--- config.mk ---
export PLATFORM = asap7
export DESIGN_NAME = branch_predictor
export DESIGN_NICKNAME = d
export VERILOG_FILES = /design/src/rtl/branch_predictor.sv
export SDC_FILE = /design/constraint.sdc
export NUM_CORES = 1
export LEC_CHECK = 0
export ABC_CLOCK_PERIOD_IN_PS = 590
export BUFFER_PORTS_ARGS = -buffer_cell BUFx2_ASAP7_75t_R
export CAP_MARGIN = 20
export CELL_PAD_IN_SITES_DETAIL_PLACEMENT = 2
export CELL_PAD_IN_SITES_GLOBAL_PLACEMENT = 2
export CORE_MARGIN = 1.2
export CORE_UTILIZATION = 42
export CORNER = TC
export CTS_BUF_LIST = BUFx4_ASAP7_75t_R
export CTS_CLUSTER_SIZE = 16
export DETAILED_ROUTE_END_ITERATION = 10
export PLACE_DENSITY = 0.82
export SYNTH_ARGS = -nofsm -noshare
export SYNTH_HDL_FRONTEND = slang
export SYNTH_SLANG_ARGS = --single-unit
--- constraint.sdc ---
# times in ps, capacitances in fF
create_clock -name clk -period 590 [get_ports clk]
set_input_delay 59 -clock clk [delete_from_list [all_inputs] [get_ports clk]]
set_output_delay 59 -clock clk [all_outputs]
set_load 5 [all_outputs]
--- src/rtl/branch_predictor.sv ---
// branch_predictor
//   Direct-mapped branch target buffer with a 2-bit saturating direction
//   counter per entry. The IF stage looks up the fetch PC combinationally
//   and gets a taken/not-taken guess plus the next PC. The EX stage trains
//   the table with resolved branches and jumps. Two saturating statistics
//   counters track training volume and mispredictions.
//
// Ports
//   clk, rst            clock and synchronous active-high reset
//   lookup_pc           fetch PC to predict for (current cycle)
//   predict_taken       1 when the BTB hits and predicts a redirect
//   predict_pc          predicted next PC (stored target or lookup_pc+4)
//   upd_valid           a resolved instruction is presented for training
//   upd_pc              PC of the resolved instruction
//   upd_is_cond/jal/jalr instruction type bits (jal > jalr > cond)
//   upd_taken           resolved direction
//   upd_target          resolved target
//   upd_mispredict      EX flagged this instruction as mispredicted
//   stat_branches       saturating count of training events
//   stat_mispredicts    saturating count of mispredicted training events

module branch_predictor #(
  parameter int ENTRIES = 16,
  parameter int IDX_W   = $clog2(ENTRIES)
) (
  input  logic        clk,
  input  logic        rst,
  input  logic [31:0] lookup_pc,
  output logic        predict_taken,
  output logic [31:0] predict_pc,
  input  logic        upd_valid,
  input  logic [31:0] upd_pc,
  input  logic        upd_is_cond,
  input  logic        upd_is_jal,
  input  logic        upd_is_jalr,
  input  logic        upd_taken,
  input  logic [31:0] upd_target,
  input  logic        upd_mispredict,
  output logic [31:0] stat_branches,
  output logic [31:0] stat_mispredicts
);

  localparam int TAG_W = 30 - IDX_W;

  typedef enum logic [1:0] {
    TYPE_COND = 2'd0,
    TYPE_JAL  = 2'd1,
    TYPE_JALR = 2'd2
  } br_type_t;

  logic             valid_q  [ENTRIES];
  logic [TAG_W-1:0] tag_q    [ENTRIES];
  logic [31:0]      target_q [ENTRIES];
  br_type_t         type_q   [ENTRIES];
  logic [1:0]       ctr_q    [ENTRIES];

  logic [IDX_W-1:0] lk_idx;
  logic [TAG_W-1:0] lk_tag;
  logic             lk_hit;

  logic [IDX_W-1:0] up_idx;
  logic [TAG_W-1:0] up_tag;
  logic             up_hit;
  logic             train;
  br_type_t         upd_type;
  logic [1:0]       ctr_upd;

  logic [31:0]      branches_next;
  logic [31:0]      mispredicts_next;

  // The byte-offset bits never select an entry; they are folded here so
  // the lint tools see them consumed.
  logic             unused_pc_bits;
  assign unused_pc_bits = ^{lookup_pc[1:0], upd_pc[1:0]};

  assign lk_idx = lookup_pc[IDX_W+1:2];
  assign lk_tag = lookup_pc[31:IDX_W+2];
  assign up_idx = upd_pc[IDX_W+1:2];
  assign up_tag = upd_pc[31:IDX_W+2];

  // Lookup path: purely combinational so the IF stage gets its prediction
  // in the same cycle. Reads the registered table, so a same-cycle update
  // to this index is not visible until the next cycle.
  always_comb begin
    predict_taken = 1'b0;
    lk_hit        = valid_q[lk_idx] && (tag_q[lk_idx] == lk_tag);
    if (lk_hit) begin
      case (type_q[lk_idx])
        TYPE_JAL, TYPE_JALR: predict_taken = 1'b1;
        default:             predict_taken = ctr_q[lk_idx][1];
      endcase
    end
    predict_pc = predict_taken ? target_q[lk_idx] : (lookup_pc + 32'd4);
  end

  // Training decode: resolve the instruction type with jal taking
  // precedence over jalr over cond, and work out the counter value an
  // update hit would write. Only conditional branches move the counter.
  always_comb begin
    train    = upd_valid && (upd_is_cond || upd_is_jal || upd_is_jalr);
    upd_type = TYPE_COND;
    if (upd_is_jal) begin
      upd_type = TYPE_JAL;
    end else if (upd_is_jalr) begin
      upd_type = TYPE_JALR;
    end
    up_hit  = valid_q[up_idx] && (tag_q[up_idx] == up_tag);
    ctr_upd = ctr_q[up_idx];
    if (upd_type == TYPE_COND) begin
      if (upd_taken && (ctr_q[up_idx] != 2'b11)) begin
        ctr_upd = ctr_q[up_idx] + 2'd1;
      end else if (!upd_taken && (ctr_q[up_idx] != 2'b00)) begin
        ctr_upd = ctr_q[up_idx] - 2'd1;
      end
    end
  end

  // Table state. Reset clears valid bits and counters only; tags, targets
  // and types are don't-care while the entry is invalid. A not-taken miss
  // never allocates, so cold not-taken branches cannot evict useful entries.
  always_ff @(posedge clk) begin
    if (rst) begin
      for (int i = 0; i < ENTRIES; i++) begin
        valid_q[i] <= 1'b0;
        ctr_q[i]   <= 2'b00;
      end
    end else if (train) begin
      if (up_hit) begin
        type_q[up_idx] <= upd_type;
        ctr_q[up_idx]  <= ctr_upd;
        if (upd_taken) begin
          target_q[up_idx] <= upd_target;
        end
      end else if (upd_taken) begin
        valid_q[up_idx]  <= 1'b1;
        tag_q[up_idx]    <= up_tag;
        target_q[up_idx] <= upd_target;
        type_q[up_idx]   <= upd_type;
        ctr_q[up_idx]    <= 2'b10;
      end
    end
  end

  // Statistics next-state: saturate at all-ones instead of wrapping.
  always_comb begin
    branches_next    = stat_branches;
    mispredicts_next = stat_mispredicts;
    if (train && (stat_branches != 32'hFFFF_FFFF)) begin
      branches_next = stat_branches + 32'd1;
    end
    if (train && upd_mispredict && (stat_mispredicts != 32'hFFFF_FFFF)) begin
      mispredicts_next = stat_mispredicts + 32'd1;
    end
  end

  // Statistics registers, reloaded every cycle from their next-state.
  always_ff @(posedge clk) begin
    if (rst) begin
      stat_branches    <= 32'd0;
      stat_mispredicts <= 32'd0;
    end else begin
      stat_branches    <= branches_next;
      stat_mispredicts <= mispredicts_next;
    end
  end

endmodule

--- asap7_excerpts/config.mk ---
# Some lines of asap7/config.mk
# The design's config.mk overrides what is set with ?=.
export DONT_USE_CELLS          = *x1p*_ASAP7* *xp*_ASAP7*
export DONT_USE_CELLS          += SDF* ICG*
export MIN_ROUTING_LAYER       ?= M2
export MIN_CLK_ROUTING_LAYER   ?= M4
export MAX_ROUTING_LAYER       ?= M7
--- asap7_excerpts/tech.lef ---
# Some lines of asap7/lef/asap7_tech_1x_201209.lef
LAYER M2
  TYPE ROUTING ;
  DIRECTION HORIZONTAL ;
  WIDTH 0.018 ;
  PITCH 0.045 0.036 ;
END M2
LAYER M3
  TYPE ROUTING ;
  DIRECTION VERTICAL ;
  PITCH 0.036 ;
  WIDTH 0.018 ;
END M3
LAYER M4
  TYPE ROUTING ;
  DIRECTION HORIZONTAL ;
  PITCH 0.048 ;
  WIDTH 0.024 ;
END M4
LAYER M5
  TYPE ROUTING ;
  DIRECTION VERTICAL ;
  PITCH 0.048 ;
  WIDTH 0.024 ;
END M5
LAYER M6
  TYPE ROUTING ;
  DIRECTION HORIZONTAL ;
  PITCH 0.064 ;
  WIDTH 0.032 ;
END M6
LAYER M7
  TYPE ROUTING ;
  DIRECTION VERTICAL ;
  PITCH 0.064 ;
  WIDTH 0.032 ;
  TYPE ROUTING ;
  DIRECTION VERTICAL ;
END M7
# Some lines of asap7/lef/asap7sc7p5t_28_R_1x_220121a.lef
SITE asap7sc7p5t
  CLASS CORE ;
  SIZE 0.054 BY 0.270 ;
END asap7sc7p5t
--- asap7_excerpts/setRC.tcl ---
# Some lines of asap7/setRC.tcl
# kohm/um and fF/um, for estimates until the routed wires are extracted.
set_layer_rc -layer M2 -resistance 4.62311E-02 -capacitance 1.84542E-01
set_layer_rc -layer M3 -resistance 3.63251E-02 -capacitance 1.53955E-01
set_layer_rc -layer M4 -resistance 2.03083E-02 -capacitance 1.89434E-01
set_layer_rc -layer M5 -resistance 1.93005E-02 -capacitance 1.71593E-01
set_layer_rc -layer M6 -resistance 1.18619E-02 -capacitance 1.76146E-01
set_layer_rc -layer M7 -resistance 1.25311E-02 -capacitance 1.47030E-01
set_wire_rc -signal -resistance 3.23151E-02 -capacitance 1.73323E-01
set_wire_rc -clock -resistance 5.13971E-02 -capacitance 1.44549E-01
--- asap7_excerpts/cells.lib ---
/* An excerpt, not the whole library; the values are those that the flow read. It holds, for a
   selection of cell families, the type with the most total area after synthesis of run 1. Some
   cells of the worst setup path after synthesis of run 1 are included. Delay tables are given for
   some arcs of that path, cut to the rows and columns near its slews and loads. Of an arc's
   conditions, only those that set its delay on the path are kept. Further tables are examples, with
   their first few index points only. All files have the units and conditions of the first. Other
   cells, attributes and tables are omitted. */
/* asap7/lib/NLDM/asap7sc7p5t_AO_RVT_TT_nldm_211120.lib.gz */
library (asap7sc7p5t_AO_RVT_TT_nldm_211120) {
  delay_model : table_lookup;
  capacitive_load_unit (1,ff);
  leakage_power_unit : "1pW";
  time_unit : "1ps";
  voltage_unit : "1V";
  input_threshold_pct_fall : 50;
  input_threshold_pct_rise : 50;
  nom_temperature : 25;
  nom_voltage : 0.7;
  output_threshold_pct_fall : 50;
  output_threshold_pct_rise : 50;
  slew_lower_threshold_pct_fall : 10;
  slew_lower_threshold_pct_rise : 10;
  slew_upper_threshold_pct_fall : 90;
  slew_upper_threshold_pct_rise : 90;
  operating_conditions (PVT_0P7V_25C) {
    process : 1;
    temperature : 25;
    voltage : 0.7;
  }
  lu_table_template (delay_template_7x7_x1) {
    variable_1 : input_net_transition;
    variable_2 : total_output_net_capacitance;
  }
  power_lut_template (power_template_7x7_x1) {
    variable_1 : input_transition_time;
    variable_2 : total_output_net_capacitance;
  }
  cell (AO21x1_ASAP7_75t_R) {
    area : 0.08748;
    leakage_power () {
      value : 121.333;
    }
    pin (Y) {
      direction : output;
      function : "(A1 * A2) + (B)";
      timing () {
        related_pin : "A1";
        timing_sense : positive_unate;
        timing_type : combinational;
        cell_fall (delay_template_7x7_x1) {
          index_1 ("10, 20");
          index_2 ("0.72, 1.44");
          values ( \
            "21.1685, 24.2102", \
            "24.4273, 27.4572" \
          );
        }
      }
      internal_power () {
        related_pin : "B";
        when : "(!A1 * !A2)";
        rise_power (power_template_7x7_x1) {
          index_1 ("5, 10, 20");
          index_2 ("0.72, 1.44, 2.88");
          values ( \
            "0.101072, 0.105126, 0.108445", \
            "0.096912, 0.100737, 0.104178", \
            "0.092836, 0.0960597, 0.100402" \
          );
        }
      }
    }
    pin (A1) {
      direction : input;
      capacitance : 0.556025;
    }
    pin (A2) {
      direction : input;
      capacitance : 0.57002;
    }
    pin (B) {
      direction : input;
      capacitance : 0.570737;
    }
  }
  cell (AO33x2_ASAP7_75t_R) {
    area : 0.1458;
    pin (Y) {
      direction : output;
      function : "(A1 * A2 * A3) + (B1 * B2 * B3)";
      timing () {
        related_pin : "A2";
        timing_sense : positive_unate;
        timing_type : combinational;
        when : "(A1 * A3 * B1 * B2 * !B3)";
        cell_fall (delay_template_7x7_x1) {
          index_1 ("5, 10");
          index_2 ("1.44, 2.88, 5.76");
          values ( \
            "39.9588, 44.1705, 50.8465", \
            "41.414, 45.6339, 52.2849" \
          );
        }
      }
    }
    pin (A1) {
      direction : input;
      capacitance : 0.492687;
    }
    pin (A2) {
      direction : input;
      capacitance : 0.428966;
    }
    pin (A3) {
      direction : input;
      capacitance : 0.462165;
    }
    pin (B1) {
      direction : input;
      capacitance : 0.525446;
    }
    pin (B2) {
      direction : input;
      capacitance : 0.467888;
    }
    pin (B3) {
      direction : input;
      capacitance : 0.489034;
    }
  }
}
/* asap7/lib/NLDM/asap7sc7p5t_INVBUF_RVT_TT_nldm_220122.lib.gz */
library (asap7sc7p5t_INVBUF_RVT_TT_nldm_211120) {
  lu_table_template (delay_template_7x7_x1) {
    variable_1 : input_net_transition;
    variable_2 : total_output_net_capacitance;
  }
  cell (BUFx2_ASAP7_75t_R) {
    area : 0.0729;
    pin (Y) {
      direction : output;
      function : "A";
      timing () {
        related_pin : "A";
        timing_sense : positive_unate;
        timing_type : combinational;
        cell_rise (delay_template_7x7_x1) {
          index_1 ("10, 20, 40");
          index_2 ("2.88, 5.76, 11.52");
          values ( \
            "22.2233, 28.3809, 39.8884", \
            "25.515, 31.5351, 43.0399", \
            "31.04, 37.1229, 48.6769" \
          );
        }
      }
    }
    pin (A) {
      direction : input;
      capacitance : 0.534279;
    }
  }
}
/* asap7/lib/NLDM/asap7sc7p5t_OA_RVT_TT_nldm_211120.lib.gz */
library (asap7sc7p5t_OA_RVT_TT_nldm_211120) {
  lu_table_template (delay_template_7x7_x1) {
    variable_1 : input_net_transition;
    variable_2 : total_output_net_capacitance;
  }
  cell (OA211x2_ASAP7_75t_R) {
    area : 0.11664;
    leakage_power () {
      value : 158.446;
    }
    pin (Y) {
      direction : output;
      function : "(A1 * B * C) + (A2 * B * C)";
    }
    pin (A1) {
      direction : input;
      capacitance : 0.488092;
    }
    pin (A2) {
      direction : input;
      capacitance : 0.516908;
    }
    pin (B) {
      direction : input;
      capacitance : 0.393812;
    }
    pin (C) {
      direction : input;
      capacitance : 0.404454;
    }
  }
  cell (OA21x2_ASAP7_75t_R) {
    area : 0.10206;
    pin (Y) {
      direction : output;
      function : "(A1 * B) + (A2 * B)";
      timing () {
        related_pin : "B";
        timing_sense : positive_unate;
        timing_type : combinational;
        when : "(A1 * !A2)";
        cell_fall (delay_template_7x7_x1) {
          index_1 ("10, 20, 40");
          index_2 ("2.88, 5.76, 11.52");
          values ( \
            "21.695, 26.8477, 36.534", \
            "25.2924, 30.4652, 40.0904", \
            "31.4929, 36.7573, 46.3906" \
          );
        }
      }
    }
    pin (A1) {
      direction : input;
      capacitance : 0.554684;
    }
    pin (A2) {
      direction : input;
      capacitance : 0.584891;
    }
    pin (B) {
      direction : input;
      capacitance : 0.572654;
    }
  }
}
/* asap7/lib/NLDM/asap7sc7p5t_SEQ_RVT_TT_nldm_220123.lib */
library (asap7sc7p5t_SEQ_RVT_TT_nldm_220123) {
  power_lut_template (passive_power_template_7x1) {
    variable_1 : input_transition_time;
  }
  cell (DFFHQNx1_ASAP7_75t_R) {
    area : 0.2916;
    leakage_power () {
      value : 229.737;
    }
    pin (QN) {
      direction : output;
      function : "IQN";
    }
    pin (CLK) {
      direction : input;
      capacitance : 0.474736;
      internal_power () {
        when : "(!D * !QN)";
        fall_power (passive_power_template_7x1) {
          index_1 ("5, 10, 20");
          values ( \
            "0.573837, 0.570405, 0.564506" \
          );
        }
      }
    }
    pin (D) {
      direction : input;
      capacitance : 0.558822;
    }
    ff (IQN,IQNN) {
      clocked_on : "CLK";
      next_state : "!D";
    }
  }
}
/* asap7/lib/NLDM/asap7sc7p5t_SIMPLE_RVT_TT_nldm_211120.lib.gz */
library (asap7sc7p5t_SIMPLE_RVT_TT_nldm_211120) {
  lu_table_template (delay_template_7x7_x1) {
    variable_1 : input_net_transition;
    variable_2 : total_output_net_capacitance;
  }
  cell (NAND2x1_ASAP7_75t_R) {
    area : 0.08748;
    pin (Y) {
      direction : output;
      function : "(!A) + (!B)";
      timing () {
        related_pin : "B";
        timing_sense : negative_unate;
        timing_type : combinational;
        cell_fall (delay_template_7x7_x1) {
          index_1 ("20, 40, 80");
          index_2 ("0.72, 1.44");
          values ( \
            "10.2158, 13.1088", \
            "12.9037, 16.8992", \
            "15.9811, 21.3879" \
          );
        }
      }
    }
    pin (A) {
      direction : input;
      capacitance : 0.990183;
    }
    pin (B) {
      direction : input;
      capacitance : 0.990331;
    }
  }
  cell (OR3x1_ASAP7_75t_R) {
    area : 0.08748;
    pin (Y) {
      direction : output;
      function : "(A) + (B) + (C)";
      timing () {
        related_pin : "A";
        timing_sense : positive_unate;
        timing_type : combinational;
        cell_fall (delay_template_7x7_x1) {
          index_1 ("20, 40");
          index_2 ("0.72, 1.44");
          values ( \
            "29.6559, 33.2429", \
            "35.1281, 38.7962" \
          );
        }
      }
    }
    pin (A) {
      direction : input;
      capacitance : 0.591509;
    }
    pin (B) {
      direction : input;
      capacitance : 0.553062;
    }
    pin (C) {
      direction : input;
      capacitance : 0.553348;
    }
  }
}
# Use of the excerpt's cells after synthesis of run 1
# cell_type count total_area_um2
set synth_cells_by_type {}
lappend synth_cells_by_type {DFFHQNx1 1072 312.595}
lappend synth_cells_by_type {AO21x1 873 76.370}
lappend synth_cells_by_type {OA211x2 580 67.651}
lappend synth_cells_by_type {NAND2x1 609 53.275}
lappend synth_cells_by_type {OR3x1 578 50.563}
lappend synth_cells_by_type {BUFx2 610 44.469}
lappend synth_cells_by_type {OA21x2 313 31.945}
lappend synth_cells_by_type {AO33x2 7 1.021}
lappend synth_cells_by_type {{types not in the excerpt (39)} 2560 226.180}
lappend synth_cells_by_type {total 7202 864.069}

# Cell delays on the worst setup path before layout of run 1
# No wires, ideal clock.
dict set report synth_launch {
  path_kind {input to output}
  port_arrival_ps 59.0
}
# cell_type arc edges input_transition_ps fanout output_load_fF cell_delay_ps
set synth_path_arcs {}
lappend synth_path_arcs {BUFx3 {A -> Y} {rise -> rise} 0.0 6 4.33 18.1}
lappend synth_path_arcs {BUFx4f {A -> Y} {rise -> rise} 17.0 10 5.78 23.8}
lappend synth_path_arcs {BUFx2 {A -> Y} {rise -> rise} 16.8 10 6.70 32.4}
lappend synth_path_arcs {NAND2x1 {B -> Y} {rise -> fall} 33.0 1 0.40 10.3}
lappend synth_path_arcs {OA211x2 {C -> Y} {fall -> fall} 11.7 1 0.55 36.7}
lappend synth_path_arcs {OR3x1 {C -> Y} {fall -> fall} 12.5 2 1.75 34.5}
lappend synth_path_arcs {AO21x1 {A1 -> Y} {fall -> fall} 18.9 1 0.43 22.8}
lappend synth_path_arcs {AO33x2 {A2 -> Y} {fall -> fall} 8.2 1 0.55 38.3}
lappend synth_path_arcs {OR4x1 {C -> Y} {fall -> fall} 12.5 2 1.90 43.7}
lappend synth_path_arcs {OR3x1 {A -> Y} {fall -> fall} 22.3 1 0.47 29.0}
lappend synth_path_arcs {OR5x1 {D -> Y} {fall -> fall} 10.4 5 2.78 57.2}
lappend synth_path_arcs {BUFx2 {A -> Y} {fall -> fall} 30.8 10 5.89 35.9}
lappend synth_path_arcs {OR3x1 {A -> Y} {fall -> fall} 24.4 1 0.57 30.1}
lappend synth_path_arcs {OA21x2 {B -> Y} {fall -> fall} 11.1 1 5.00 25.9}
dict set report synth_capture {
  t_arrival_ps 497.7
  required_time_ps 531.0
  slack_ps 33.3
}

==> metrics.cfg, run 1 <==
[routing]
wl_um=30800
routedWlPerCell_um=3.72
vias=72800
via_per_inst=8.81
wl_m3_um=15500
antenna_left=0
drc=0
wl_m4_um=3580
drt-pass1-iter-count=4
drt_iter0_markers=1710
wirelength_m2_um=10600

[timing]
finalCritPeriodShare=1.18
slew_viol_final=101
hold_violations=0
hold_ws_ps=17.4
slew_headroom=-0.224
worst_slack_ps=-108
worst_slew_pin_slew_ps=392
finalClockSkew_ps=15.3
period_needed_ps=698
setup_viol=33
max_freq_mhz=1430
rsz0062_at_grt=yes

[pwr]
p_per_area_nw_per_um2=6650
ir_drop_v=0.00184
p_leak_nw=852

[floorplanning]
die_h_um=47.8
die_area_um2=2280
boundaryPins=201
coreArea_um2=2040
fp-row-count=167
die_width_um=47.8
start_util=0.423

[clocking]
numClockSinks=1072
cts_tree=done
htreeDepth=4
cts_root_buf=BUFx4
clk_latency_ps=145
cts_buffers=195
clock_path_buffers=3
clk_pin_slew_ps=19

[yosys]
ys.flop_type=DFFHQNx1
synth-seq-cells=1072
synth_area_um2=864
synth_nets=7306
seq_area_frac_synth=0.362
synth_most_common_cell=DFFHQNx1
synth_cell_type_count=47
netlist_instances=7202
ys.warnings.count=1
synth_top_area_frac=0.362
synth_area_leader_cell=DFFHQNx1
avgSynthCellArea_um2=0.120
synth_area_leaders=DFFHQNx1, AO21x1, OA211x2, NOR2x1, NAND2x1
synthTopCellsByCount=DFFHQNx1, AO21x1, NOR2x1
async_flop_share=0

[place]
gp_congestion=0.622
place_hpwl_um=20900
portBuffers=198
dp_slack_ps=-69.3
place_area_um2=899
dp_cells=7677

[layout]
finalNonFillerCells=8268
fin_nets=7821
layout-drive-gt1-share=0.330
n_antenna_cell=0
stdcell_area_um2=953
layout-area-overhead-vs-synth_pct=10.3
fin_util=0.467

[grt]
grt_pass1_wl_um=43100
grt_pass1_vias=66700
grt_use_total=0.157
grt_max_degree=150
grt_overflow=0

[min_path]
hp-class=input pin to flip-flop

[setup_path]
cp.required_ps=531
crit_path_end_kind=output port
cp.arrival_ps=639
cp_max_fo=15
start_kind=flip-flop
critical_path_class=flip-flop to output port

[run_status]
violations=slew limit, setup timing
status=complete, but fails checks

[flow_run]
maxCapViolCount=0

## report_power, final
group | internal (mW) | switching (mW) | leakage [nW]
Clock | 0.862 | 0.860 | 36.8
Sequential | 2.75 | 0.297 | 241
Combinational | 0.849 | 0.727 | 574
Total | 4.46 | 1.88 | 852
## timing repair
item | 4_1_cts | 5_1_grt
setup buffers | 25 | 9
hold buffers | 220 | 8
endpoints found under the setup margin | 33 | 33
gates resized for setup | 96 | 2
endpoints found under the hold margin | 942 | 28
pin swaps | 13 | 14
## critical path, cell delays in order (launching register included)
cell,delay (ps)
DFFHQNx1,59
AND2x2,27
AO21x1,21
AO22x1,26
OR3x2,44
AO33x2,45
OR4x1,43
OR3x1,33
OR5x1,52
BUFx6f,25
INVx2,17
BUFx6f,22
OA21x2,32
BUFx3,23
## final timing paths
check | slack (ps) | end | from | depth (start not counted)
hold reg to reg | 53 | type_q[9][0]$_DFFE_PP_ | type_q[9][0]$_DFFE_PP_ | 1
setup / recovery | -108 | predict_pc[7] | tag_q[5][25]$_DFFE_PP_ | 13
hold / removal | 17 | target_q[11][3]$_DFFE_PP_ | upd_target[3] | 5
setup reg to reg | 45 | tag_q[9][23]$_DFFE_PP_ | tag_q[15][23]$_DFFE_PP_ | 14
## routing by layer
metal  up-vias  GRT usage  part of all wire
M7           -   0.000315           0.00023
M6           4   0.000135           0.00075
M5          21     0.0334             0.033
M4         759     0.0403              0.12
M3        4826      0.338              0.51
M2       41600      0.345              0.34
M1       25700          -                 -
## kinds of logic after synthesis
kind of cell,synth area share
fa+ha+maj,0.000152
buf+inv,0.0917
simple gates,0.262
xor+xnor,0.0143
flops,0.362
compound gates,0.270
## state kept, by name, summed over array words and instances (netlist names)
name	cells
stat_branches	32
target_q	512
valid_q	16
stat_mispredicts	32
tag_q	416
type_q	32
ctr_q	32
## per-stage QoR
| step | total power [mW] | TNS (ps) |
|---|---|---|
| after floorplan | 4.32 | 0 |
| after global placement | 4.57 | -4484 |
| after detailed placement | 4.61 | -6432 |
| after CTS | 6.32 | -3439 |
| after global routing | 6.50 | -4020 |
| final | 6.34 | -3263 |
## area by class of cell
cell class                      instances  area (um^2)
Clock buffer                          280         28.6
Clock inverter                         50         3.78
Fill cell                           13400         1090
Inverter                              662         29.2
Multi-Input combinational cell       4803          472
Sequential cell                      1072          313
Tap cell                              418         12.2
Timing Repair Buffer                  983         94.6
## cells in the final DEF, fill, tap and decap left out, types with 13 or more instances in the layout
| master | count |
|---|---|
| NAND3x1 | 16 |
| BUFx2 | 389 |
| XNOR2x2 | 57 |
| AO221x1 | 36 |
| DFFHQNx1 | 1072 |
| AND2x2 | 138 |
| AOI22x1 | 16 |
| NAND2x1 | 609 |
| AND3x1 | 250 |
| AO22x1 | 37 |
| OR5x1 | 13 |
| AO21x1 | 872 |
| OA21x2 | 313 |
| INVx2 | 40 |
| OR4x1 | 93 |
| XOR2x2 | 20 |
| NOR2x1 | 673 |
| AND5x1 | 25 |
| OR3x1 | 574 |
| OA211x2 | 580 |
| BUFx3 | 383 |
| OAI21x1 | 214 |
| BUFx4 | 280 |
| INVx1 | 654 |
| OA33x2 | 14 |
| OR2x2 | 87 |
| AND4x1 | 22 |
| AO211x2 | 21 |
| AOI21x1 | 56 |
| BUFx6f | 189 |
No activity file was read; power rests on OpenSTA's default activity.
==> run 2: changes to the inputs <==
- ABC_AREA: unset -> 1
- ABC_CLOCK_PERIOD_IN_PS: 590 -> 610
- CORE_UTILIZATION: 42 -> 38
- PLACE_DENSITY: 0.82 -> 0.79
- clock period: 590 -> 610 ps (I/O delays scaled with it)
==> run 2 against run 1 <==
The run ends with setup timing unresolved. Synthesized area increased by 5.1%. Core utilization decreased by 5.3 points. Total power decreased by 3.4%. Count of clock-buffer cells in the layout rose by 4. Via count shrank 4.3%. Highest routed layer is now M5. Routed wire length is 7.9% lower. Register-to-register slack improved by 14 ps. Die area up 15%. Flip-flop and latch count unchanged.
==> metrics.cfg, run 2 <==
[pwr]
clkPwrFrac=0.273
comb_power_share=0.247
internal_power_mw=4.22
ir_drop_v=0.00253
switching_share=0.311
p_leak_nw=832
switchingPower_mw=1.90
p_per_area_nw_per_um2=6240
seq_power_share=0.480

[floorplanning]
die_width_um=51.3
die_area_um2=2630
fp-row-count=180
boundaryPins=201
start_util=0.383
coreArea_um2=2370
die_h_um=51.3

[setup_path]
crit_chain=BUFx4 -> AND2x2 -> BUFx10 -> NAND2x1 -> NOR2x1 -> NAND2x1 -> NOR2x1 -> AND4x1 -> NAND3x1 -> NOR3x1 -> NAND2x1 -> XOR2x2 -> OAI21x1 -> OAI21x1 -> BUFx3
cp_max_fo=35
cp.required_ps=549
r2r-start=stat_mispredicts[0]$_SDFFE_PP0P_
crit_path_frequent_cell=NAND2x1
critical_path_class=input pin to output port
start_kind=input pin
r2r_cells=14
cp.arrival_ps=564
r2r_setup_slack_ps=59
rr_endpoint=stat_mispredicts[6]$_SDFFE_PP0P_
crit_path_end_kind=output port
crit_start=lookup_pc[3]
slowest_stage=NAND2x1
critPathMaxStageDelay_ps=45

[grt]
grt_use_total=0.126
grt_overflow=0
grt_pass1_vias=65900
grt_pass1_wl_um=40600
grt_max_degree=113

[yosys]
synth_nets=7683
netlist_instances=7579
avgSynthCellArea_um2=0.120
async_flop_share=0
synth_area_um2=908
synth_area_leader_cell=DFFHQNx1
seq_area_frac_synth=0.344
ys.warnings.count=1
ys.flop_type=DFFHQNx1
synth_cell_type_count=43
synth-seq-cells=1072
synth_top_area_frac=0.344
synthTopCellsByCount=NOR2x1, DFFHQNx1, INVx1
synth_most_common_cell=NOR2x1
synth_area_leaders=DFFHQNx1, NOR2x1, OAI21x1, NAND2x1, AO21x1

[layout]
finalNonFillerCells=8585
final_common_cell=NOR2x1
layout_common_cells=NOR2x1, DFFHQNx1, INVx1, NAND2x1, AO21x1
largest_reg_flops=512
layout-area-overhead-vs-synth_pct=8.15
stdcell_area_um2=982
fin_nets=8105
largest-register=target_q
fin_util=0.414
layout-drive-gt1-share=0.239
reg_top3=target_q: 512 flops, tag_q: 416 flops
n_antenna_cell=0

[routing]
drt-pass1-iter-count=4
wl_m4_um=2480
wirelength_m2_um=10800
wl_m3_um=14400
via_per_inst=8.12
drc=0
antenna_left=0
wl_um=28400
drt_iter0_markers=1079
routedWlPerCell_um=3.30
vias=69700

[place]
place_area_um2=921
gp_congestion=0.584
portBuffers=198
dp_cells=7912
place_hpwl_um=18600

[timing]
hold_violations=0
max_freq_mhz=1600
finalCritPeriodShare=1.02
slew_viol_final=0
slew_headroom=0.0424
worst_slack_ps=-14.7
setup_viol=21
finalClockSkew_ps=13.9
period_needed_ps=625
worst_slew_pin_slew_ps=306
rsz0062_at_grt=yes

[min_path]
hp-class=input pin to flip-flop
holdPathEnd=stat_mispredicts[30]$_SDFFE_PP0P_
min_from=rst
min_path_cells=3

[clocking]
clock_path_buffers=3
numClockSinks=1072
cts_root_buf=BUFx4
htreeDepth=4
cts_buffers=197
clk_latency_ps=142
cts_tree=done
clk_pin_slew_ps=18

[run_status]
violations=setup timing
status=complete, but fails checks

[flow_run]
maxCapViolCount=0

-- run 2: power by group through the flow --
stage,registers (mW),clock network (mW),logic [mW]
floorplan,2.98,0,1.24
global placement,3.00,0,1.39
detailed placement,3.01,0,1.42
CTS,2.94,1.68,1.49
global route,2.96,1.77,1.59
finish,2.94,1.67,1.52
-- run 2: metal layers --
layer	part of all wire	vias to the layer above	GRT usage
M2	0.38	40500	0.286
M5	0.027	0	0.0238
M6	0	0	0
M7	0	-	0
M3	0.51	3247	0.273
M1	-	25500	-
M4	0.087	510	0.0286
-- run 2: how the worst max path moves through the flow --
stage	endpoint	slack, ps	cells past startpoint
2_1_floorplan	predict_pc[21]	38	17
3_3_place_gp	tag_q[1][1]$_DFFE_PP_	7	19
5_1_grt	predict_pc[19]	-46	17
6_report	predict_pc[23]	-15	15
3_5_place_dp	tag_q[4][5]$_DFFE_PP_	-2	18
4_1_cts	predict_pc[21]	-17	17
-- run 2: critical path: cells and delay by family --
kind,cells,cell delay [ps]
AO/OA/AOI/OAI,2,36
buffers and inverters,3,93
AND/OR/NAND/NOR,9,292
XOR/XNOR,1,40
-- run 2: what timing repair did --
action,4_1_cts,5_1_grt
cloned,0,1
setup endpoints to repair,33,33
hold endpoints to repair,794,1
hold buffers,267,1
pin swaps,40,35
gates resized for setup,63,23
setup buffers,41,30
-- run 2: stage by stage --
stage	hold WS, ps	TNS (ps)	setup slack (ps)	power (mW)
global route	0.262	-1177	-45.9	6.31
finish	19.7	-96.1	-14.7	6.12
detailed placement	51.6	-5.66	-2.41	4.43
CTS	0.0581	-301	-17.4	6.12
floorplan	49.5	0	37.9	4.21
global placement	50.9	0	6.58	4.39
-- run 2: cell type report --
class,count,area (um^2)
multi-input combinational,5055,509
tap,451,13.2
timing repair buffer,808,75.6
inverter,867,38.7
clock buffer,284,29.0
sequential,1072,313
clock inverter,48,3.44
fill,14900,1390
-- run 2: cell families (layout without fill, tap and decap cells) --
family | after synthesis | count (layout) | synth area share
AO/OA/AOI/OAI | 2553 | 2553 | 0.304
AND/OR/NAND/NOR | 2431 | 2431 | 0.243
XOR/XNOR | 71 | 71 | 0.0125
flip-flops | 1072 | 1072 | 0.344
buffers and inverters | 1452 | 2007 | 0.0959
